### config.mk
export PLATFORM = ihp-sg13g2
export DESIGN_NAME = maple_tx_flat
export DESIGN_NICKNAME = d
export VERILOG_FILES = /design/src/rtl/maple_pkg.sv /design/src/rtl/maple_tx_if.sv /design/src/rtl/maple_tx_shifter.sv /design/src/rtl/maple_tx.sv /design/src/flat_wrapper.sv
export SDC_FILE = /design/constraint.sdc
export NUM_CORES = 1
export LEC_CHECK = 0
export ABC_CLOCK_PERIOD_IN_PS = 2000
export BUFFER_PORTS_ARGS = -buffer_cell sg13g2_buf_4
export CORE_UTILIZATION = 40
export DETAILED_ROUTE_END_ITERATION = 6
export PLACE_DENSITY = 0.68
export SLEW_MARGIN = 20
export SYNTH_ARGS = -nofsm -noshare
export SYNTH_HDL_FRONTEND = slang
export SYNTH_HIERARCHICAL = 1
export SYNTH_SLANG_ARGS = --single-unit
### constraint.sdc
create_clock -name clk -period 2 [get_ports clk]
set_clock_uncertainty 0.1 [all_clocks]
set_input_delay 0.2 -clock clk [delete_from_list [all_inputs] [get_ports clk]]
set_output_delay 0.2 -clock clk [all_outputs]
set_load 0.02 [all_outputs]
### src/rtl/maple_pkg.sv
// maple_pkg: shared types and constants for the Maple bus transmitter.
// State encoding, default pulse counts and byte geometry.
package maple_pkg;

    typedef enum logic [2:0] {
        S_IDLE,
        S_PRE,
        S_START,
        S_DATA,
        S_END
    } state_t;

    localparam int START_PULSES_DEF = 4;
    localparam int END_PULSES_DEF   = 2;
    localparam int BITS_PER_BYTE    = 8;
    localparam int IDX_W            = $clog2(BITS_PER_BYTE);

endpackage

### src/rtl/maple_tx_if.sv
// maple_tx_if: byte stream handshake into the Maple transmitter.
// The source drives data/last/valid, the transmitter returns ready.
interface maple_tx_if;
    import maple_pkg::*;

    logic [BITS_PER_BYTE-1:0] tx_data;
    logic                     tx_last;
    logic                     tx_valid;
    logic                     tx_ready;

    modport master (
        output tx_data,
        output tx_last,
        output tx_valid,
        input  tx_ready
    );

    modport slave (
        input  tx_data,
        input  tx_last,
        input  tx_valid,
        output tx_ready
    );

endinterface

### src/rtl/maple_tx_shifter.sv
// maple_tx_shifter: holding register, shift register and bit index.
// Define MAPLE_TX_CRC_EN to append an XOR checksum byte to each frame.
module maple_tx_shifter
    import maple_pkg::*;
(
    input  logic             clk,
    input  logic             rst,
    input  logic             clr,
    input  logic             load,
    input  logic             shift,
    input  logic             busy_nxt,
    maple_tx_if.slave        tx,
    output logic             can_load,
    output logic             bit_out,
    output logic             byte_last,
    output logic [IDX_W-1:0] bit_idx
);

    logic [BITS_PER_BYTE-1:0] hold_q, hold_d;
    logic [BITS_PER_BYTE-1:0] sh_q, sh_d;
    logic [IDX_W-1:0]         idx_q, idx_d;
    logic hold_full_q, hold_full_d;
    logic hold_last_q, hold_last_d;
    logic last_acc_q, last_acc_d;
    logic sh_last_q, sh_last_d;
    logic ready_d;
    logic accept;
`ifdef MAPLE_TX_CRC_EN
    logic [BITS_PER_BYTE-1:0] crc_q, crc_d;
    logic crc_due_q, crc_due_d;
`endif

    assign accept    = tx.tx_valid && tx.tx_ready;
    assign bit_out   = sh_q[BITS_PER_BYTE-1];
    assign byte_last = sh_last_q;
    assign bit_idx   = idx_q;
`ifdef MAPLE_TX_CRC_EN
    assign can_load  = hold_full_q || crc_due_q;
`else
    assign can_load  = hold_full_q;
`endif

    // Next buffer state: clear on frame start, load/shift, accept bytes.
    always_comb begin
        hold_d      = hold_q;
        hold_full_d = hold_full_q;
        hold_last_d = hold_last_q;
        last_acc_d  = last_acc_q;
        sh_d        = sh_q;
        sh_last_d   = sh_last_q;
        idx_d       = idx_q;
`ifdef MAPLE_TX_CRC_EN
        crc_d       = crc_q;
        crc_due_d   = crc_due_q;
`endif
        if (clr) begin
            hold_full_d = 1'b0;
            hold_last_d = 1'b0;
            last_acc_d  = 1'b0;
            sh_last_d   = 1'b0;
`ifdef MAPLE_TX_CRC_EN
            crc_d       = '0;
            crc_due_d   = 1'b0;
`endif
        end else begin
            if (load) begin
                idx_d = IDX_W'(BITS_PER_BYTE - 1);
                if (hold_full_q) begin
                    sh_d        = hold_q;
                    hold_full_d = 1'b0;
`ifdef MAPLE_TX_CRC_EN
                    sh_last_d   = 1'b0;
                    crc_due_d   = hold_last_q;
                end else if (crc_due_q) begin
                    sh_d        = crc_q;
                    sh_last_d   = 1'b1;
                    crc_due_d   = 1'b0;
`else
                    sh_last_d   = hold_last_q;
`endif
                end
            end else if (shift) begin
                sh_d  = {sh_q[BITS_PER_BYTE-2:0], 1'b0};
                idx_d = idx_q - IDX_W'(1);
            end
            if (accept) begin
                hold_d      = tx.tx_data;
                hold_full_d = 1'b1;
                hold_last_d = tx.tx_last;
                if (tx.tx_last) last_acc_d = 1'b1;
`ifdef MAPLE_TX_CRC_EN
                crc_d       = crc_q ^ tx.tx_data;
`endif
            end
        end
    end

    // Ready is registered from the post-edge buffer state.
    assign ready_d = busy_nxt && !hold_full_d && !last_acc_d;

    // Buffer registers.
    always_ff @(posedge clk) begin
        if (rst) begin
            hold_q      <= '0;
            hold_full_q <= 1'b0;
            hold_last_q <= 1'b0;
            last_acc_q  <= 1'b0;
            sh_q        <= '0;
            sh_last_q   <= 1'b0;
            idx_q       <= IDX_W'(BITS_PER_BYTE - 1);
            tx.tx_ready <= 1'b0;
`ifdef MAPLE_TX_CRC_EN
            crc_q       <= '0;
            crc_due_q   <= 1'b0;
`endif
        end else begin
            hold_q      <= hold_d;
            hold_full_q <= hold_full_d;
            hold_last_q <= hold_last_d;
            last_acc_q  <= last_acc_d;
            sh_q        <= sh_d;
            sh_last_q   <= sh_last_d;
            idx_q       <= idx_d;
            tx.tx_ready <= ready_d;
`ifdef MAPLE_TX_CRC_EN
            crc_q       <= crc_d;
            crc_due_q   <= crc_due_d;
`endif
        end
    end

endmodule

### src/rtl/maple_tx.sv
// maple_tx: Maple bus frame transmitter (start, data, end patterns).
// Define MAPLE_TX_CRC_EN to append an XOR checksum byte to each frame.
module maple_tx
    import maple_pkg::*;
#(
    parameter int START_PULSES = START_PULSES_DEF,
    parameter int END_PULSES   = END_PULSES_DEF
) (
    input  logic      clk,
    input  logic      rst,
    input  logic      tick,
    input  logic      start,
    maple_tx_if.slave tx,
    output logic      out_p1,
    output logic      out_p5,
    output logic      oe,
    output logic      busy,
    output logic      done,
    output logic      err
);

    localparam logic [7:0] START_LAST = 8'(2 * START_PULSES);
    localparam logic [7:0] END_LAST   = 8'(2 * END_PULSES + 1);
    localparam logic [7:0] END_FIN    = 8'(2 * END_PULSES + 2);

    state_t           state_q, state_d;
    logic [7:0]       cnt_q, cnt_d;
    logic             uflag_q, uflag_d;
    logic             p1_d, p5_d, oe_d, busy_d, done_d, err_d;
    logic             sh_clr, sh_load, sh_shift;
    logic             sh_can_load, sh_bit, sh_last;
    logic [IDX_W-1:0] sh_idx;

    maple_tx_shifter u_shifter (
        .clk      (clk),
        .rst      (rst),
        .clr      (sh_clr),
        .load     (sh_load),
        .shift    (sh_shift),
        .busy_nxt (busy_d),
        .tx       (tx),
        .can_load (sh_can_load),
        .bit_out  (sh_bit),
        .byte_last(sh_last),
        .bit_idx  (sh_idx)
    );

    // State, phase counter and underrun flag.
    always_ff @(posedge clk) begin
        if (rst) begin
            state_q <= S_IDLE;
            cnt_q   <= '0;
            uflag_q <= 1'b0;
        end else begin
            state_q <= state_d;
            cnt_q   <= cnt_d;
            uflag_q <= uflag_d;
        end
    end

    // Next state: advance one phase per tick, schedule shifter loads.
    always_comb begin
        state_d  = state_q;
        cnt_d    = cnt_q;
        uflag_d  = uflag_q;
        sh_clr   = 1'b0;
        sh_load  = 1'b0;
        sh_shift = 1'b0;
        unique case (state_q)
            S_IDLE: if (start) begin
                state_d = S_PRE;
                cnt_d   = '0;
                uflag_d = 1'b0;
                sh_clr  = 1'b1;
            end
            S_PRE: if (tick) begin
                state_d = S_START;
                cnt_d   = '0;
            end
            S_START: if (tick) begin
                if (cnt_q == START_LAST) begin
                    cnt_d = '0;
                    if (sh_can_load) begin
                        state_d = S_DATA;
                        sh_load = 1'b1;
                    end else begin
                        state_d = S_END;
                        uflag_d = 1'b1;
                    end
                end else begin
                    cnt_d = cnt_q + 8'd1;
                end
            end
            S_DATA: if (tick) begin
                if (cnt_q[0] && sh_idx == '0) begin
                    cnt_d = '0;
                    if (sh_last) begin
                        state_d = S_END;
                    end else if (sh_can_load) begin
                        sh_load = 1'b1;
                    end else begin
                        state_d = S_END;
                        uflag_d = 1'b1;
                    end
                end else begin
                    cnt_d    = cnt_q + 8'd1;
                    sh_shift = cnt_q[0];
                end
            end
            S_END: if (tick) begin
                if (cnt_q == END_FIN) begin
                    state_d = S_IDLE;
                    cnt_d   = '0;
                end else begin
                    cnt_d = cnt_q + 8'd1;
                end
            end
            default: state_d = S_IDLE;
        endcase
    end

    // Output values for the phase executed on this tick.
    always_comb begin
        p1_d   = out_p1;
        p5_d   = out_p5;
        oe_d   = oe;
        busy_d = busy;
        err_d  = err;
        done_d = 1'b0;
        unique case (state_q)
            S_IDLE: if (start) begin
                busy_d = 1'b1;
                err_d  = 1'b0;
            end
            S_PRE: if (tick) begin
                oe_d = 1'b1;
                p1_d = 1'b1;
                p5_d = 1'b1;
            end
            S_START: if (tick) begin
                if (cnt_q == '0) p1_d = 1'b0;
                else             p5_d = !cnt_q[0];
            end
            S_DATA: if (tick) begin
                if (sh_idx[0]) begin
                    if (!cnt_q[0]) begin
                        p5_d = 1'b1;
                        p1_d = sh_bit;
                    end else begin
                        p5_d = 1'b0;
                    end
                end else begin
                    if (!cnt_q[0]) begin
                        p1_d = 1'b1;
                        p5_d = sh_bit;
                    end else begin
                        p1_d = 1'b0;
                    end
                end
            end
            S_END: if (tick) begin
                unique case (1'b1)
                    (cnt_q == END_FIN): begin
                        oe_d   = 1'b0;
                        p1_d   = 1'b1;
                        p5_d   = 1'b1;
                        busy_d = 1'b0;
                        done_d = 1'b1;
                        err_d  = uflag_q;
                    end
                    (cnt_q == END_LAST): p5_d = 1'b1;
                    (cnt_q == '0): begin
                        p1_d = 1'b1;
                        p5_d = 1'b0;
                    end
                    default: p1_d = !cnt_q[0];
                endcase
            end
            default: ;
        endcase
    end

    // Registered line and status outputs.
    always_ff @(posedge clk) begin
        if (rst) begin
            out_p1 <= 1'b1;
            out_p5 <= 1'b1;
            oe     <= 1'b0;
            busy   <= 1'b0;
            done   <= 1'b0;
            err    <= 1'b0;
        end else begin
            out_p1 <= p1_d;
            out_p5 <= p5_d;
            oe     <= oe_d;
            busy   <= busy_d;
            done   <= done_d;
            err    <= err_d;
        end
    end

endmodule

### src/flat_wrapper.sv
// flat-port wrapper written by rule: the top's interface ports become plain ports
module maple_tx_flat import maple_pkg::*;
#(
    parameter int START_PULSES = START_PULSES_DEF,
    parameter int END_PULSES   = END_PULSES_DEF
)
  (clk, rst, tick, start, out_p1, out_p5, oe, busy, done, err, tx_tx_data, tx_tx_last, tx_tx_valid, tx_tx_ready);
  maple_tx_if tx_i ();
  input  logic clk;
  input  logic rst;
  input  logic tick;
  input  logic start;
  output logic out_p1;
  output logic out_p5;
  output logic oe;
  output logic busy;
  output logic done;
  output logic err;
  input wire logic [$bits(tx_i.tx_data)-1:0] tx_tx_data;
  input wire logic [$bits(tx_i.tx_last)-1:0] tx_tx_last;
  input wire logic [$bits(tx_i.tx_valid)-1:0] tx_tx_valid;
  output wire logic [$bits(tx_i.tx_ready)-1:0] tx_tx_ready;
  assign tx_i.tx_data = tx_tx_data;
  assign tx_i.tx_last = tx_tx_last;
  assign tx_i.tx_valid = tx_tx_valid;
  assign tx_tx_ready = tx_i.tx_ready;
  maple_tx #(.START_PULSES(START_PULSES), .END_PULSES(END_PULSES)) u_core (.clk(clk), .rst(rst), .tick(tick), .start(start), .tx(tx_i), .out_p1(out_p1), .out_p5(out_p5), .oe(oe), .busy(busy), .done(done), .err(err));
endmodule
Word-level counts from Yosys, hierarchy flattened
Cells that the tools add are included.

storage, ports and cells
  bits in registers = 42
  latch bits = 0
  RAM bits = 0
  ROM bits = 0
  bits of input ports = 14
  output and inout port bits = 7
  logic and storage cells = 157
  memories kept = 0

operators by class
  $add $sub $neg = 2
  $mul = 0
  div/mod/pow operators = 0
  order comparisons = 0
  equal/unequal tests = 24
  shift operators = 0
  muxes and demuxes = 80
  bitwise operators = 3
  reductions and logical operators = 31

operators by type and width
  cell                                                 number
  two-way mux 8 bit                                    11
  two-way mux 1 bit                                    45
  case mux 8 bit (5 select lines)                      1
  two-way mux 3 bit                                    13
  != test 2 bit, second input constant                 9
  equality test 8 x 3 -> 1 bit, second input constant  2
  AND reduction 8 bit                                  2
  case mux 3 bit (5 select lines)                      1
  case mux 1 bit (2 select lines)                      6
  != test 3 bit, second input constant                 3
  AND reduction 9 bit                                  1
  adder 8 x 1 -> 8 bit, second input constant          1
  equality test 8 x 4 -> 1 bit, second input constant  1
  zero test 8 bit                                      1
  != test 2 x 1 -> 1 bit, second input constant        4
  case mux 1 bit (4 select lines)                      2
  AND reduction 4 bit                                  2
  AND reduction 7 bit                                  1
  equality test 3 x 2 -> 1 bit, second input constant  2
  zero test 3 bit                                      2
  AND reduction 2 bit                                  3
  AND reduction 6 bit                                  1
  nonzero test 2 bit                                   3
  OR reduction 2 bit                                   3
  other kinds (13)                                     20

Logic depth before layout (Yosys ltp)
Gate-level depths: netlist of the first run.

  word-level depth = 11
  depth in mapped cells = 9
  gate-level depth less buffers = 6

By module
The synthesis of the first run kept the hierarchy.

modules (own cells, without submodules)
  module            instances  cells an instance  area an instance (µm²)  seq. area each (µm²)
  maple_tx          1          178                2445.7                  881.8
  maple_tx_shifter  1          125                2244.4                  1175.7

Worst setup path after synthesis of the first run
No wires, ideal clock.

  path type = register to register
  from = register u_core.cnt_q[4]
  to = register u_core.u_shifter.sh_q[1]
  library setup time = 126 ps
  data arrival time = 1217 ps
  data required time = 1774 ps
  path slack = 557 ps
  cell stages (with the launch flop) = 8
  buffers on the path = 1
  clock period less this slack = 1443 ps
  cell sequence = dfrbpq_1 > nor4_2 > nand4_1 > a21oi_1 > mux2_2 > buf_8 > and4_1 > nor3_2

between the ends
  word-level cells in the longest chain between the ends = 6
  elaborated cells between the ends (all ways) = 8
  those cells by class = eq/ne (2); mux (4); reduce/logical (2)

RTL lines
  what                                                           RTL line                 source
  start, declared                                                maple_tx.sv:27           logic [7:0] cnt_q, cnt_d;
  start signal, assigned                                         maple_tx.sv:56           cnt_q <= cnt_d;
  equality test 8 x 4 -> 1 bit *                                 maple_tx.sv:81           if (cnt_q == START_LAST) begin
  two-way mux 1 bit *                                            maple_tx.sv:81
  two-way mux 1 bit *                                            maple_tx.sv:80           S_START: if (tick) begin
  case mux 1 bit (2 select lines) *                              maple_tx.sv:69           unique case (state_q)
  named net u_core.sh_load                                       maple_tx.sv:30           logic sh_clr, sh_load, sh_shift;
  != test 2 bit (no line) or nonzero test 2 bit (tied branches)  n/a
  AND reduction 3 bit (no line)                                  n/a
  end signal, assigned                                           maple_tx_shifter.sv:108  sh_q <= '0;
  end signal, assigned                                           maple_tx_shifter.sv:121  sh_q <= sh_d;
  end, declared                                                  maple_tx_shifter.sv:20   logic [BITS_PER_BYTE-1:0] sh_q, sh_d;

Mark *: on every way through the listed nets, which the timed path passes. The rest lies on a longest branch.
A chain may end at the register's enable or synchronous reset.

Worst setup path after layout of the first run
  from = register u_core.cnt_q[4]
  to = register u_core.u_shifter.sh_q[5]

The elaborated chain is that of the path after synthesis.

==> metrics.txt, run 1 <==
# TYPE chip_impl_metric gauge
chip_impl_info{name="outcome",value="complete, no violations"} 1
chip_impl_metric{name="core_area",unit="sq mm"} 0.0114
chip_impl_metric{name="design.portCount",unit=""} 21
chip_impl_metric{name="grt_pass1_vias",unit=""} 2311
chip_impl_metric{name="nNetsFinal",unit=""} 393
chip_impl_metric{name="pwr-share-comb",unit="%"} 21.1
chip_impl_metric{name="grt_first_pass_wirelength",unit="um"} 13500
chip_impl_metric{name="metal4_wirelength",unit="um"} 158
chip_impl_metric{name="placed_cells_incl_taps",unit=""} 368
chip_impl_metric{name="drt_first_iter_violations",unit=""} 112
chip_impl_metric{name="diodes",unit=""} 0
chip_impl_info{name="critical_path.endpoint_type",value="flop"} 1
chip_impl_metric{name="report.final.hold_viol_count",unit=""} 0
chip_impl_metric{name="tap-cell-count",unit=""} 0
chip_impl_metric{name="max_clock_buf_depth",unit=""} 2
chip_impl_metric{name="irDropWorstVdd",unit="uV"} 4500
chip_impl_metric{name="setup.reg_to_reg.worst_slack",unit="ns"} 0.21
chip_impl_metric{name="initial_core_util",unit="%"} 41.0
chip_impl_metric{name="worst_slew_margin_rel",unit="%"} 81.9
chip_impl_metric{name="area.growth.synth_to_final",unit="%"} 15.4
chip_impl_metric{name="crit_arrival",unit="ns"} 1.80
chip_impl_metric{name="grt-ovfl-total",unit=""} 0
chip_impl_metric{name="max_freq",unit="MHz"} 559
chip_impl_metric{name="drt_wl_total",unit="um"} 8100
chip_impl_metric{name="max_cap_violations",unit=""} 0
chip_impl_metric{name="chipWidth",unit="um"} 143
chip_impl_metric{name="seq_area_frac_synth",unit="%"} 43.9
chip_impl_metric{name="latest_clock_arrival_within_the_worst_skew_pair",unit="ns"} 0.23
chip_impl_metric{name="crit_required",unit="ns"} 2.02
chip_impl_metric{name="cts.sinks",unit=""} 42
chip_impl_metric{name="synth_cell_types",unit=""} 33
chip_impl_metric{name="post-route-period-util",unit="%"} 89.5
chip_impl_info{name="tritoncts_clock_tree",value="built"} 1
chip_impl_info{name="commonest_cells_after_routing_fill_and_taps_aside",value="sg13g2_dfrbpq_1 (42), sg13g2_tiehi (42), sg13g2_a21oi_1 (34), sg13g2_buf_4 (29), sg13g2_nand2_1 (24)"} 1
chip_impl_metric{name="cts-htree-levels",unit=""} 3
chip_impl_metric{name="syn-mean-instance-area",unit="sq um"} 15.5
chip_impl_metric{name="drcViolationCount",unit=""} 0
chip_impl_metric{name="finalWorstPathRequiredPeriod",unit="ns"} 1.79
chip_impl_metric{name="p_clk_share",unit="%"} 18.4
chip_impl_info{name="min_path_type",value="primary input to flop"} 1
chip_impl_metric{name="metal3WireLength",unit="um"} 3810
chip_impl_metric{name="hpwlAfterDp",unit="um"} 6320
chip_impl_metric{name="floorplan.rows",unit=""} 28
chip_impl_metric{name="design.die.area",unit="sq mm"} 0.0205
chip_impl_metric{name="fanout_violations",unit=""} 0
chip_impl_metric{name="power.internal",unit="W"} 0.00155
chip_impl_metric{name="finalSetupViolations",unit=""} 0
chip_impl_metric{name="tns",unit="ns"} 0
chip_impl_metric{name="route.vias.total",unit=""} 2243
chip_impl_info{name="grt_setup_unrepaired",value="false"} 1
chip_impl_metric{name="post_route_cells_drive_above_1_share",unit="%"} 10.2
chip_impl_metric{name="timing.final.ws_setup",unit="ns"} 0.211
chip_impl_info{name="clock_tree.root_cell",value="sg13g2_buf_4"} 1
chip_impl_metric{name="track_usage",unit="%"} 5.80
chip_impl_metric{name="worst_path_fanout_max",unit=""} 8
chip_impl_metric{name="switch_share",unit="%"} 23.4
chip_impl_metric{name="synth.ff_latch_count",unit=""} 42
chip_impl_metric{name="cts_resized",unit=""} 0
chip_impl_metric{name="detailedPlace.worstSlack",unit="ns"} 0.244
chip_impl_metric{name="p_seq_share",unit="%"} 60.5
chip_impl_metric{name="reported_net_switching_power",unit="W"} 0.000474
chip_impl_metric{name="gp_routability_congestion",unit=""} 0.484
chip_impl_metric{name="drt-metal2-wl",unit="um"} 4130
chip_impl_metric{name="cts_hold_fix_bufs",unit=""} 0
chip_impl_metric{name="port_buffers",unit=""} 20
chip_impl_metric{name="num_cts_buffers",unit=""} 9
chip_impl_metric{name="grt_max_degree",unit=""} 9
chip_impl_metric{name="netlist_area",unit="sq mm"} 0.00469
chip_impl_metric{name="detail-route-antenna-nets",unit=""} 0
chip_impl_metric{name="cts_setup_buffers",unit=""} 0
chip_impl_metric{name="initial_antenna_violation_count",unit=""} 0
chip_impl_info{name="synth_top_cells_by_area",value="sg13g2_dfrbpq_1 (44%), sg13g2_a21oi_1 (6.6%), sg13g2_mux2_1 (5.8%)"} 1
chip_impl_metric{name="tightestPinTransition",unit="ns"} 0.453
chip_impl_metric{name="fin_cells",unit=""} 383
chip_impl_info{name="synth.largest_area_cell",value="sg13g2_dfrbpq_1"} 1
chip_impl_metric{name="vias_per_cell",unit=""} 5.86
chip_impl_info{name="criticalPathCategory",value="flop to flop"} 1
chip_impl_metric{name="power_leakage",unit="nW"} 396
chip_impl_metric{name="routedWlPerCell",unit="um"} 21.1
chip_impl_metric{name="dieHeight",unit="um"} 143
chip_impl_metric{name="layout.filler_cells",unit=""} 696
chip_impl_metric{name="syn-instance-count",unit=""} 303
chip_impl_metric{name="synth.top_cell.area_share",unit="%"} 43.9
chip_impl_metric{name="report.final.slew_viol_count",unit=""} 0
chip_impl_metric{name="yosys_warnings",unit=""} 5
chip_impl_metric{name="clk_pin_slew_worst_paths",unit="ns"} 0.04
chip_impl_metric{name="firstDrtPassIters",unit=""} 4
chip_impl_metric{name="power_density_normalized_to_cell_area",unit="mW/mm^2"} 374
chip_impl_metric{name="final_core_util",unit="%"} 47.4
chip_impl_info{name="critPathLaunchType",value="flop"} 1
-- worst max-delay path, cell delays in order, from the launching register on --
cell	delay (ns)
sg13g2_dfrbpq_1	0.22
sg13g2_nor4_2	0.21
sg13g2_nand4_1	0.29
sg13g2_a21oi_1	0.23
sg13g2_buf_1	0.16
sg13g2_buf_1	0.16
sg13g2_nand2b_1	0.10
sg13g2_and4_1	0.17
sg13g2_nor3_2	0.04
-- per-stage QoR --
step	cell area, sq um	hold WS (ns)	total power [W]
after floorplan	4980	0.164	0.00156
after global placement	5250	0.187	0.00166
after detailed placement	5250	0.188	0.00166
after CTS	5410	0.0227	0.00204
after global routing	5410	0.0142	0.00212
final	5410	0.0299	0.00203
-- power by group through the flow --
| stage | combinational, W | sequential (W) | clock [W] |
|---|---|---|---|
| 2_1_floorplan | 0.000323 | 0.00123 | 0 |
| 3_3_place_gp | 0.000418 | 0.00124 | 0 |
| 3_5_place_dp | 0.000422 | 0.00124 | 0 |
| 4_1_cts | 0.000424 | 0.00123 | 0.000388 |
| 5_1_grt | 0.000474 | 0.00123 | 0.000420 |
| 6_report | 0.000427 | 0.00123 | 0.000374 |
-- registers in the layout (all words and copies together) (netlist names) --
| name | cells |
|---|---|
| u_core/busy | 1 |
| u_core/cnt_q | 8 |
| u_core/done | 1 |
| u_core/err | 1 |
| u_core/oe | 1 |
| u_core/out_p1 | 1 |
| u_core/out_p5 | 1 |
| u_core/state_q | 3 |
| u_core/u_shifter/bit_idx | 3 |
| u_core/u_shifter/byte_last | 1 |
| u_core/u_shifter/can_load | 1 |
| u_core/u_shifter/hold_last_q | 1 |
| u_core/u_shifter/hold_q | 8 |
| u_core/u_shifter/last_acc_q | 1 |
| u_core/u_shifter/sh_q | 8 |
| u_core/u_shifter/tx.tx_ready | 1 |
| u_core/uflag_q | 1 |
-- final cells by class --
type                       instances  area [sq um]  share of cell area [%]
multi-input combinational        225          2340                    43.3
clock inverter                     6          32.7                   0.603
inverter                          17          94.3                    1.74
sequential                        42          2060                    38.0
clock buffer                       9           131                    2.41
tie                               42           305                    5.63
timing repair buffer              42           452                    8.34
-- cell usage after synthesis --
cell              n
sg13g2_nand4_1    7
sg13g2_a22oi_1    4
sg13g2_nand2_1   24
sg13g2_o21ai_1   18
sg13g2_xor2_1     1
sg13g2_or2_1      4
sg13g2_and3_1     2
sg13g2_nor3_2     5
sg13g2_inv_2      1
sg13g2_nor2b_1   10
sg13g2_nor2_1    15
sg13g2_mux2_2     1
sg13g2_a221oi_1   2
sg13g2_nor4_2     2
sg13g2_nand2b_1  16
sg13g2_or3_1      1
sg13g2_mux2_1    15
sg13g2_tiehi      2
sg13g2_and4_1     9
sg13g2_buf_1      8
sg13g2_buf_8      1
sg13g2_inv_1     16
sg13g2_nor3_1    11
sg13g2_a21o_1     7
sg13g2_buf_2      3
sg13g2_nand3b_1   7
sg13g2_and2_1    15
sg13g2_nand3_1   10
sg13g2_nor4_1     3
sg13g2_dfrbpq_1  42
sg13g2_a21oi_1   34
sg13g2_buf_4      5
sg13g2_or4_1      2
-- final timing paths --
check,from,to,cells after the start
worst max-delay path,u_core/cnt_q[4]$_SDFFE_PP0P_,u_core/u_shifter/sh_q[5]$_SDFFE_PP0P_,8
worst min-delay path,rst,u_core/u_shifter/sh_q[0]$_SDFFE_PP0P_,2
worst max register to register,u_core/cnt_q[4]$_SDFFE_PP0P_,u_core/u_shifter/sh_q[5]$_SDFFE_PP0P_,8
worst min register to register,u_core/uflag_q$_SDFFE_PP0P_,u_core/uflag_q$_SDFFE_PP0P_,2
-- cell families (layout without fill, tap and decap cells) --
group	after synthesis	count (layout)	share of synthesized area, %
compound gates	65	65	13.5
xor+xnor	1	1	0.309
buf+inv	34	74	5.88
flops	42	42	43.9
mux	16	16	6.23
other cells	2	42	0.309
simple gates	143	143	29.9
-- per-layer routing --
layer	global-route usage, %	vias up	share of wire, %
Metal1	-	1206	-
Metal2	14.0	1001	51
Metal3	9.71	36	47
Metal4	0	0	2.0
Metal5	0	-	0
Note: power is estimated with default switching activity, not from simulation.
==> run 2, diff against run 1 <==
--- a/config.mk
+++ b/config.mk
@@ -10,6 +10,7 @@
 export CORE_UTILIZATION = 40
 export DETAILED_ROUTE_END_ITERATION = 6
 export PLACE_DENSITY = 0.68
+export RECOVER_POWER = 100
 export SLEW_MARGIN = 20
 export SYNTH_ARGS = -nofsm -noshare
 export SYNTH_HDL_FRONTEND = slang
==> run 2 against run 1 <==
  * Clock-buffer cell count is the same
  * Cell area down 1.6%
  * Highest routed layer unchanged
  * Critical endpoint is now u_core/u_shifter/sh_q[3]$_SDFFE_PP0P_
  * Largest cell class unchanged
  * Critical path depth is 1 lower
  * Worst setup slack worse by 0.011 ns
==> metrics.txt, run 2 (same netlist as run 1, synthesis figures left out) <==
# TYPE chip_impl_metric gauge
chip_impl_metric{name="grt-ovfl-total",unit=""} 0
chip_impl_metric{name="power_density_normalized_to_cell_area",unit="mW/mm^2"} 378
chip_impl_info{name="grt_setup_unrepaired",value="false"} 1
chip_impl_metric{name="nNetsFinal",unit=""} 393
chip_impl_metric{name="initial_core_util",unit="%"} 41.0
chip_impl_metric{name="timing.critical_path.buf_inv",unit=""} 1
chip_impl_metric{name="max_clock_buf_depth",unit=""} 2
chip_impl_metric{name="timing.final.ws_setup",unit="ns"} 0.199
chip_impl_metric{name="routedWlPerCell",unit="um"} 21.1
chip_impl_metric{name="gp_routability_congestion",unit=""} 0.484
chip_impl_info{name="critical_path.cell_chain",value="nor4_2, nand4_1, a21oi_1, mux2_1, buf_1, and4_1, nor3_1"} 1
chip_impl_metric{name="initial_antenna_violation_count",unit=""} 0
chip_impl_metric{name="drcViolationCount",unit=""} 0
chip_impl_metric{name="fin_hold_ws",unit="ns"} 0.0245
chip_impl_metric{name="tap-cell-count",unit=""} 0
chip_impl_metric{name="route.vias.total",unit=""} 2235
chip_impl_info{name="clock_tree.root_cell",value="sg13g2_buf_4"} 1
chip_impl_metric{name="clk_pin_slew_worst_paths",unit="ns"} 0.04
chip_impl_metric{name="firstDrtPassIters",unit=""} 4
chip_impl_metric{name="tns",unit="ns"} 0
chip_impl_metric{name="crit_path_max_incr_delay",unit="ns"} 0.28
chip_impl_metric{name="final_core_util",unit="%"} 46.6
chip_impl_metric{name="detail-route-antenna-nets",unit=""} 0
chip_impl_metric{name="design.die.area",unit="sq mm"} 0.0205
chip_impl_metric{name="num_cts_buffers",unit=""} 9
chip_impl_metric{name="floorplan.rows",unit=""} 28
chip_impl_metric{name="track_usage",unit="%"} 5.80
chip_impl_metric{name="power_leakage",unit="nW"} 399
chip_impl_metric{name="crit_arrival",unit="ns"} 1.80
chip_impl_metric{name="finalSetupViolations",unit=""} 0
chip_impl_metric{name="placed_cells_incl_taps",unit=""} 368
chip_impl_metric{name="drt_first_iter_violations",unit=""} 120
chip_impl_metric{name="diodes",unit=""} 0
chip_impl_info{name="largestRegisters",value="u_core/cnt_q (8), u_core/u_shifter/hold_q (8), u_core/u_shifter/sh_q (8)"} 1
chip_impl_metric{name="max_freq",unit="MHz"} 555
chip_impl_metric{name="storage_cell_area",unit="sq mm"} 0.00206
chip_impl_info{name="critPathLaunchType",value="flop"} 1
chip_impl_metric{name="hpwlAfterDp",unit="um"} 6320
chip_impl_metric{name="cts_setup_buffers",unit=""} 0
chip_impl_metric{name="report.final.slew_viol_count",unit=""} 0
chip_impl_metric{name="tightestPinTransition",unit="ns"} 0.453
chip_impl_metric{name="cts-htree-levels",unit=""} 3
chip_impl_info{name="tritoncts_clock_tree",value="built"} 1
chip_impl_metric{name="irDropWorstVdd",unit="uV"} 5310
chip_impl_metric{name="worst_slew_margin_rel",unit="%"} 81.9
chip_impl_info{name="min_path_type",value="primary input to flop"} 1
chip_impl_metric{name="drt_wl_total",unit="um"} 8100
chip_impl_metric{name="finalWorstPathRequiredPeriod",unit="ns"} 1.80
chip_impl_metric{name="crit_required",unit="ns"} 2.00
chip_impl_metric{name="grt_first_pass_wirelength",unit="um"} 13500
chip_impl_metric{name="core_area",unit="sq mm"} 0.0114
chip_impl_info{name="outcome",value="complete, no violations"} 1
chip_impl_info{name="commonest_cells_after_routing_fill_and_taps_aside",value="sg13g2_dfrbpq_1 (42), sg13g2_tiehi (42), sg13g2_a21oi_1 (34), sg13g2_buf_1 (28), sg13g2_nand2_1 (24)"} 1
chip_impl_info{name="criticalPathCategory",value="flop to flop"} 1
chip_impl_metric{name="latest_clock_arrival_within_the_worst_skew_pair",unit="ns"} 0.23
chip_impl_info{name="cpLargestDelayFamily",value="simple AND/OR/NAND/NOR gates"} 1
chip_impl_metric{name="area.growth.synth_to_final",unit="%"} 13.6
chip_impl_metric{name="report.final.hold_viol_count",unit=""} 0
chip_impl_metric{name="worst_path_fanout_max",unit=""} 8
chip_impl_metric{name="cts_hold_fix_bufs",unit=""} 0
chip_impl_metric{name="post_route_cells_drive_above_1_share",unit="%"} 6.79
chip_impl_metric{name="layout.filler_cells",unit=""} 706
chip_impl_metric{name="port_buffers",unit=""} 20
chip_impl_metric{name="grt_pass1_vias",unit=""} 2311
chip_impl_metric{name="design.portCount",unit=""} 21
chip_impl_metric{name="dieHeight",unit="um"} 143
chip_impl_metric{name="chipWidth",unit="um"} 143
chip_impl_metric{name="fanout_violations",unit=""} 0
chip_impl_metric{name="detailedPlace.worstSlack",unit="ns"} 0.244
chip_impl_metric{name="area_of_the_multi_input_gates",unit="sq mm"} 0.00231
chip_impl_metric{name="cts.sinks",unit=""} 42
chip_impl_info{name="critical_path.endpoint_type",value="flop"} 1
chip_impl_metric{name="post-route-period-util",unit="%"} 90.0
chip_impl_metric{name="fin_cells",unit=""} 383
chip_impl_metric{name="cts_resized",unit=""} 0
chip_impl_info{name="crit_path_top_delay_cell",value="sg13g2_nand4_1"} 1
chip_impl_metric{name="vias_per_cell",unit=""} 5.84
chip_impl_metric{name="grt_max_degree",unit=""} 9
chip_impl_metric{name="max_cap_violations",unit=""} 0
-- run 2: final cells by class --
cell class	count	area share, %
clock buffers	9	2.45
clock inverters	6	0.613
inverters	17	1.74
multi-input cells	225	43.3
flip-flops and latches	42	38.6
tie cells	42	5.72
repair buffers	42	7.53
-- run 2: where the power goes --
part | switching (W) | internal (W) | total [W]
Combinational | 0.000242 | 0.000174 | 0.000416
Sequential | 0.0000315 | 0.00119 | 0.00122
Clock | 0.000199 | 0.000174 | 0.000374
-- run 2: per-layer routing --
layer / wire, um / GRT usage [%]
Metal5: 0 / 0
Metal4: 200 / 0
Metal3: 3810 / 9.71
Metal2: 4090 / 14.0
-- run 2: through the flow --
| step | instance area (sq um) | total power (W) |
|---|---|---|
| 2_1_floorplan | 4980 | 0.00156 |
| 3_3_place_gp | 5250 | 0.00166 |
| 3_5_place_dp | 5250 | 0.00166 |
| 4_1_cts | 5410 | 0.00204 |
| 5_1_grt | 5330 | 0.00211 |
| 6_report | 5330 | 0.00201 |
-- run 2: final timing paths --
kind                                     start                               endpoint  slack (ns)  depth (start not counted)
setup / recovery  u_core/cnt_q[4]$_SDFFE_PP0P_  u_core/u_shifter/sh_q[3]$_SDFFE_PP0P_        0.20                          7
hold / removal                             rst  u_core/u_shifter/sh_q[0]$_SDFFE_PP0P_        0.02                          2
setup reg to reg  u_core/cnt_q[4]$_SDFFE_PP0P_  u_core/u_shifter/sh_q[3]$_SDFFE_PP0P_        0.20                          7
hold reg to reg        u_core/err$_SDFFE_PP0P_                u_core/err$_SDFFE_PP0P_        0.20                          2
==> run 3, diff against run 2 <==
--- a/config.mk
+++ b/config.mk
@@ -5,11 +5,11 @@
 export SDC_FILE = /design/constraint.sdc
 export NUM_CORES = 1
 export LEC_CHECK = 0
-export ABC_CLOCK_PERIOD_IN_PS = 2000
+export ABC_CLOCK_PERIOD_IN_PS = 1700
 export BUFFER_PORTS_ARGS = -buffer_cell sg13g2_buf_4
-export CORE_UTILIZATION = 40
+export CORE_UTILIZATION = 35
 export DETAILED_ROUTE_END_ITERATION = 6
-export PLACE_DENSITY = 0.68
+export PLACE_DENSITY = 0.62
 export RECOVER_POWER = 100
 export SLEW_MARGIN = 20
 export SYNTH_ARGS = -nofsm -noshare
==> constraint.sdc (replaced) <==
create_clock -name clk -period 1.7 [get_ports clk]
set_clock_uncertainty 0.1 [all_clocks]
set_input_delay 0.17 -clock clk [delete_from_list [all_inputs] [get_ports clk]]
set_output_delay 0.17 -clock clk [all_outputs]
set_load 0.02 [all_outputs]
==> run 3 against run 2 <==
  * Largest cell class unchanged
  * Global-route usage decreased by 0.38 points
  * Utilization is 5.1 points lower
  * Sequential share of layout area shrank 0.71 points
  * Worst setup slack worse by 0.062 ns
  * Combinational power grew 22%
  * Clock-buffer cell count did not move
  * Via count is 0.67% higher
  * Flip-flop and latch count unchanged
  * Sequential power rose by 18%
  * Cell area grew 1.9%
  * Maximum frequency up 15%
  * Worst hold slack improved by 0.00055 ns
==> metrics.txt, run 3 (same netlist as run 1, synthesis figures left out) <==
# TYPE chip_impl_metric gauge
chip_impl_metric{name="report.final.hold_viol_count",unit=""} 0
chip_impl_info{name="criticalPathCategory",value="flop to flop"} 1
chip_impl_metric{name="worst_path_fanout_max",unit=""} 6
chip_impl_metric{name="port_buffers",unit=""} 20
chip_impl_metric{name="grt_first_pass_wirelength",unit="um"} 13900
chip_impl_info{name="min_path_type",value="primary input to flop"} 1
chip_impl_metric{name="latest_clock_arrival_within_the_worst_skew_pair",unit="ns"} 0.23
chip_impl_info{name="largestRegisters",value="u_core/cnt_q (8), u_core/u_shifter/hold_q (8), u_core/u_shifter/sh_q (8)"} 1
chip_impl_info{name="critPathLaunchType",value="flop"} 1
chip_impl_metric{name="finalSetupViolations",unit=""} 0
chip_impl_info{name="grt_setup_unrepaired",value="false"} 1
chip_impl_metric{name="cts_setup_buffers",unit=""} 0
chip_impl_metric{name="max_cap_violations",unit=""} 0
chip_impl_metric{name="clk_pin_slew_worst_paths",unit="ns"} 0.05
chip_impl_metric{name="total_power",unit="W"} 0.00238
chip_impl_metric{name="report.final.slew_viol_count",unit=""} 0
chip_impl_metric{name="cts_hold_fix_bufs",unit=""} 0
chip_impl_metric{name="power_density_normalized_to_cell_area",unit="mW/mm^2"} 439
chip_impl_metric{name="drt_first_iter_violations",unit=""} 122
chip_impl_info{name="clock_tree.root_cell",value="sg13g2_buf_4"} 1
chip_impl_metric{name="drt_wl_total",unit="um"} 8320
chip_impl_metric{name="detail-route-antenna-nets",unit=""} 0
chip_impl_metric{name="max_clock_buf_depth",unit=""} 2
chip_impl_metric{name="post_route_cells_drive_above_1_share",unit="%"} 7.63
chip_impl_metric{name="tap-cell-count",unit=""} 0
chip_impl_metric{name="tightestPinTransition",unit="ns"} 0.458
chip_impl_metric{name="initial_core_util",unit="%"} 35.9
chip_impl_metric{name="initial_antenna_violation_count",unit=""} 0
chip_impl_metric{name="irDropWorstVdd",unit="uV"} 4230
chip_impl_info{name="commonest_cells_after_routing_fill_and_taps_aside",value="sg13g2_dfrbpq_1 (42), sg13g2_tiehi (42), sg13g2_buf_1 (38), sg13g2_a21oi_1 (34), sg13g2_nand2_1 (24)"} 1
chip_impl_metric{name="routedWlPerCell",unit="um"} 21.2
chip_impl_metric{name="firstDrtPassIters",unit=""} 4
chip_impl_info{name="crit_path_top_delay_cell",value="sg13g2_dfrbpq_1"} 1
chip_impl_metric{name="dieHeight",unit="um"} 151
chip_impl_metric{name="track_usage",unit="%"} 5.43
chip_impl_metric{name="cts.sinks",unit=""} 42
chip_impl_info{name="outcome",value="complete, no violations"} 1
chip_impl_metric{name="crit_required",unit="ns"} 1.71
chip_impl_metric{name="grt_pass1_vias",unit=""} 2340
chip_impl_metric{name="vias_per_cell",unit=""} 5.73
chip_impl_metric{name="tns",unit="ns"} 0
chip_impl_metric{name="finalWorstPathRequiredPeriod",unit="ns"} 1.56
chip_impl_metric{name="design.portCount",unit=""} 21
chip_impl_metric{name="area.growth.synth_to_final",unit="%"} 15.7
chip_impl_metric{name="design.die.area",unit="sq mm"} 0.0227
chip_impl_metric{name="setup.reg_to_reg.worst_slack",unit="ns"} 0.14
chip_impl_info{name="critPathMostFrequentCell",value="sg13g2_buf_1"} 1
chip_impl_metric{name="nNetsFinal",unit=""} 403
chip_impl_metric{name="chipWidth",unit="um"} 151
chip_impl_metric{name="floorplan.rows",unit=""} 30
chip_impl_info{name="critical_path.endpoint_type",value="flop"} 1
chip_impl_metric{name="crit_arrival",unit="ns"} 1.57
chip_impl_metric{name="cts-htree-levels",unit=""} 3
chip_impl_metric{name="grt-ovfl-total",unit=""} 0
chip_impl_metric{name="num_cts_buffers",unit=""} 9
chip_impl_metric{name="drcViolationCount",unit=""} 0
chip_impl_metric{name="worst_slew_margin_rel",unit="%"} 81.7
chip_impl_metric{name="gp_routability_congestion",unit=""} 0.497
chip_impl_metric{name="hpwlAfterDp",unit="um"} 6520
chip_impl_info{name="critical_path.cell_chain",value="nor4_2, nand4_1, a21oi_1, buf_1, buf_1, nand2b_1, and4_1, nor3_1"} 1
chip_impl_metric{name="post-route-period-util",unit="%"} 91.9
chip_impl_metric{name="grt_max_degree",unit=""} 9
chip_impl_metric{name="crit_path_max_incr_delay",unit="ns"} 0.23
chip_impl_metric{name="cts_resized",unit=""} 0
chip_impl_metric{name="power_leakage",unit="nW"} 490
chip_impl_metric{name="core_area",unit="sq mm"} 0.0131
chip_impl_metric{name="route.vias.total",unit=""} 2250
chip_impl_info{name="tritoncts_clock_tree",value="built"} 1
chip_impl_metric{name="diodes",unit=""} 0
chip_impl_metric{name="max_freq",unit="MHz"} 640
chip_impl_metric{name="fanout_violations",unit=""} 0
run 3: changes by cell type in the layout (fill, tap and decap cells not counted):
cell and change:
sg13g2_buf_1 +10, sg13g2_nor3_1 -2, sg13g2_nor3_2 +2, sg13g2_mux2_1 -1, sg13g2_mux2_2 +1, sg13g2_nor4_1 -1, sg13g2_nor4_2 +1
run 3: area by class of cell:
cell class	count	area (sq um)
repair buffers	52	474
inverters	17	92.5
tie cells	42	305
multi-input cells	225	2340
flip-flops and latches	42	2060
clock inverters	6	32.7
clock buffers	9	131
fillers	851	7640
run 3: final timing paths:
path / depth (start not counted) / end / startpoint
max: 8 / u_core/u_shifter/sh_q[2]$_SDFFE_PP0P_ / u_core/cnt_q[4]$_SDFFE_PP0P_
max reg2reg: 8 / u_core/u_shifter/sh_q[2]$_SDFFE_PP0P_ / u_core/cnt_q[4]$_SDFFE_PP0P_
min reg2reg: 2 / u_core/u_shifter/sh_q[4]$_SDFFE_PP0P_ / u_core/u_shifter/sh_q[4]$_SDFFE_PP0P_
min: 3 / u_core/u_shifter/hold_last_q$_SDFFE_PP0P_ / tx_tx_last
run 3: critical path: cells and delay by family (launching register included):
family                 cells  cell delay, ns
DFF                        1            0.23
AOI/OAI and AO/OA          1            0.15
and+or+nand+nor            5            0.69
buffers and inverters      2            0.29
run 3: metrics by stage:
step	util (%)	hold slack [ns]	std cells	worst slack [ns]	instance area, sq um
after global routing	41.5	0.0182	393	0.00260	5430
final	41.5	0.0251	393	0.138	5430
after detailed placement	40.8	0.189	378	0.150	5320
after CTS	42.0	0.0157	393	0.127	5490
after floorplan	-	0.164	343	0.257	4980
after global placement	40.8	0.185	378	0.196	5320
run 3: power breakdown:
group | internal, W | switching (W)
clock network | 0.000205 | 0.000233
registers | 0.00140 | 0.0000336
logic | 0.000215 | 0.000294
total | 0.00182 | 0.000560
run 3: routing by layer:
metal	up-vias	wire, um	part of all wire [%]	track usage (%)
Metal4	0	198	2.4	0
Metal1	1231	-	-	-
Metal2	987	4200	50	12.9
Metal5	-	0	0	0
Metal3	32	3920	47	9.22
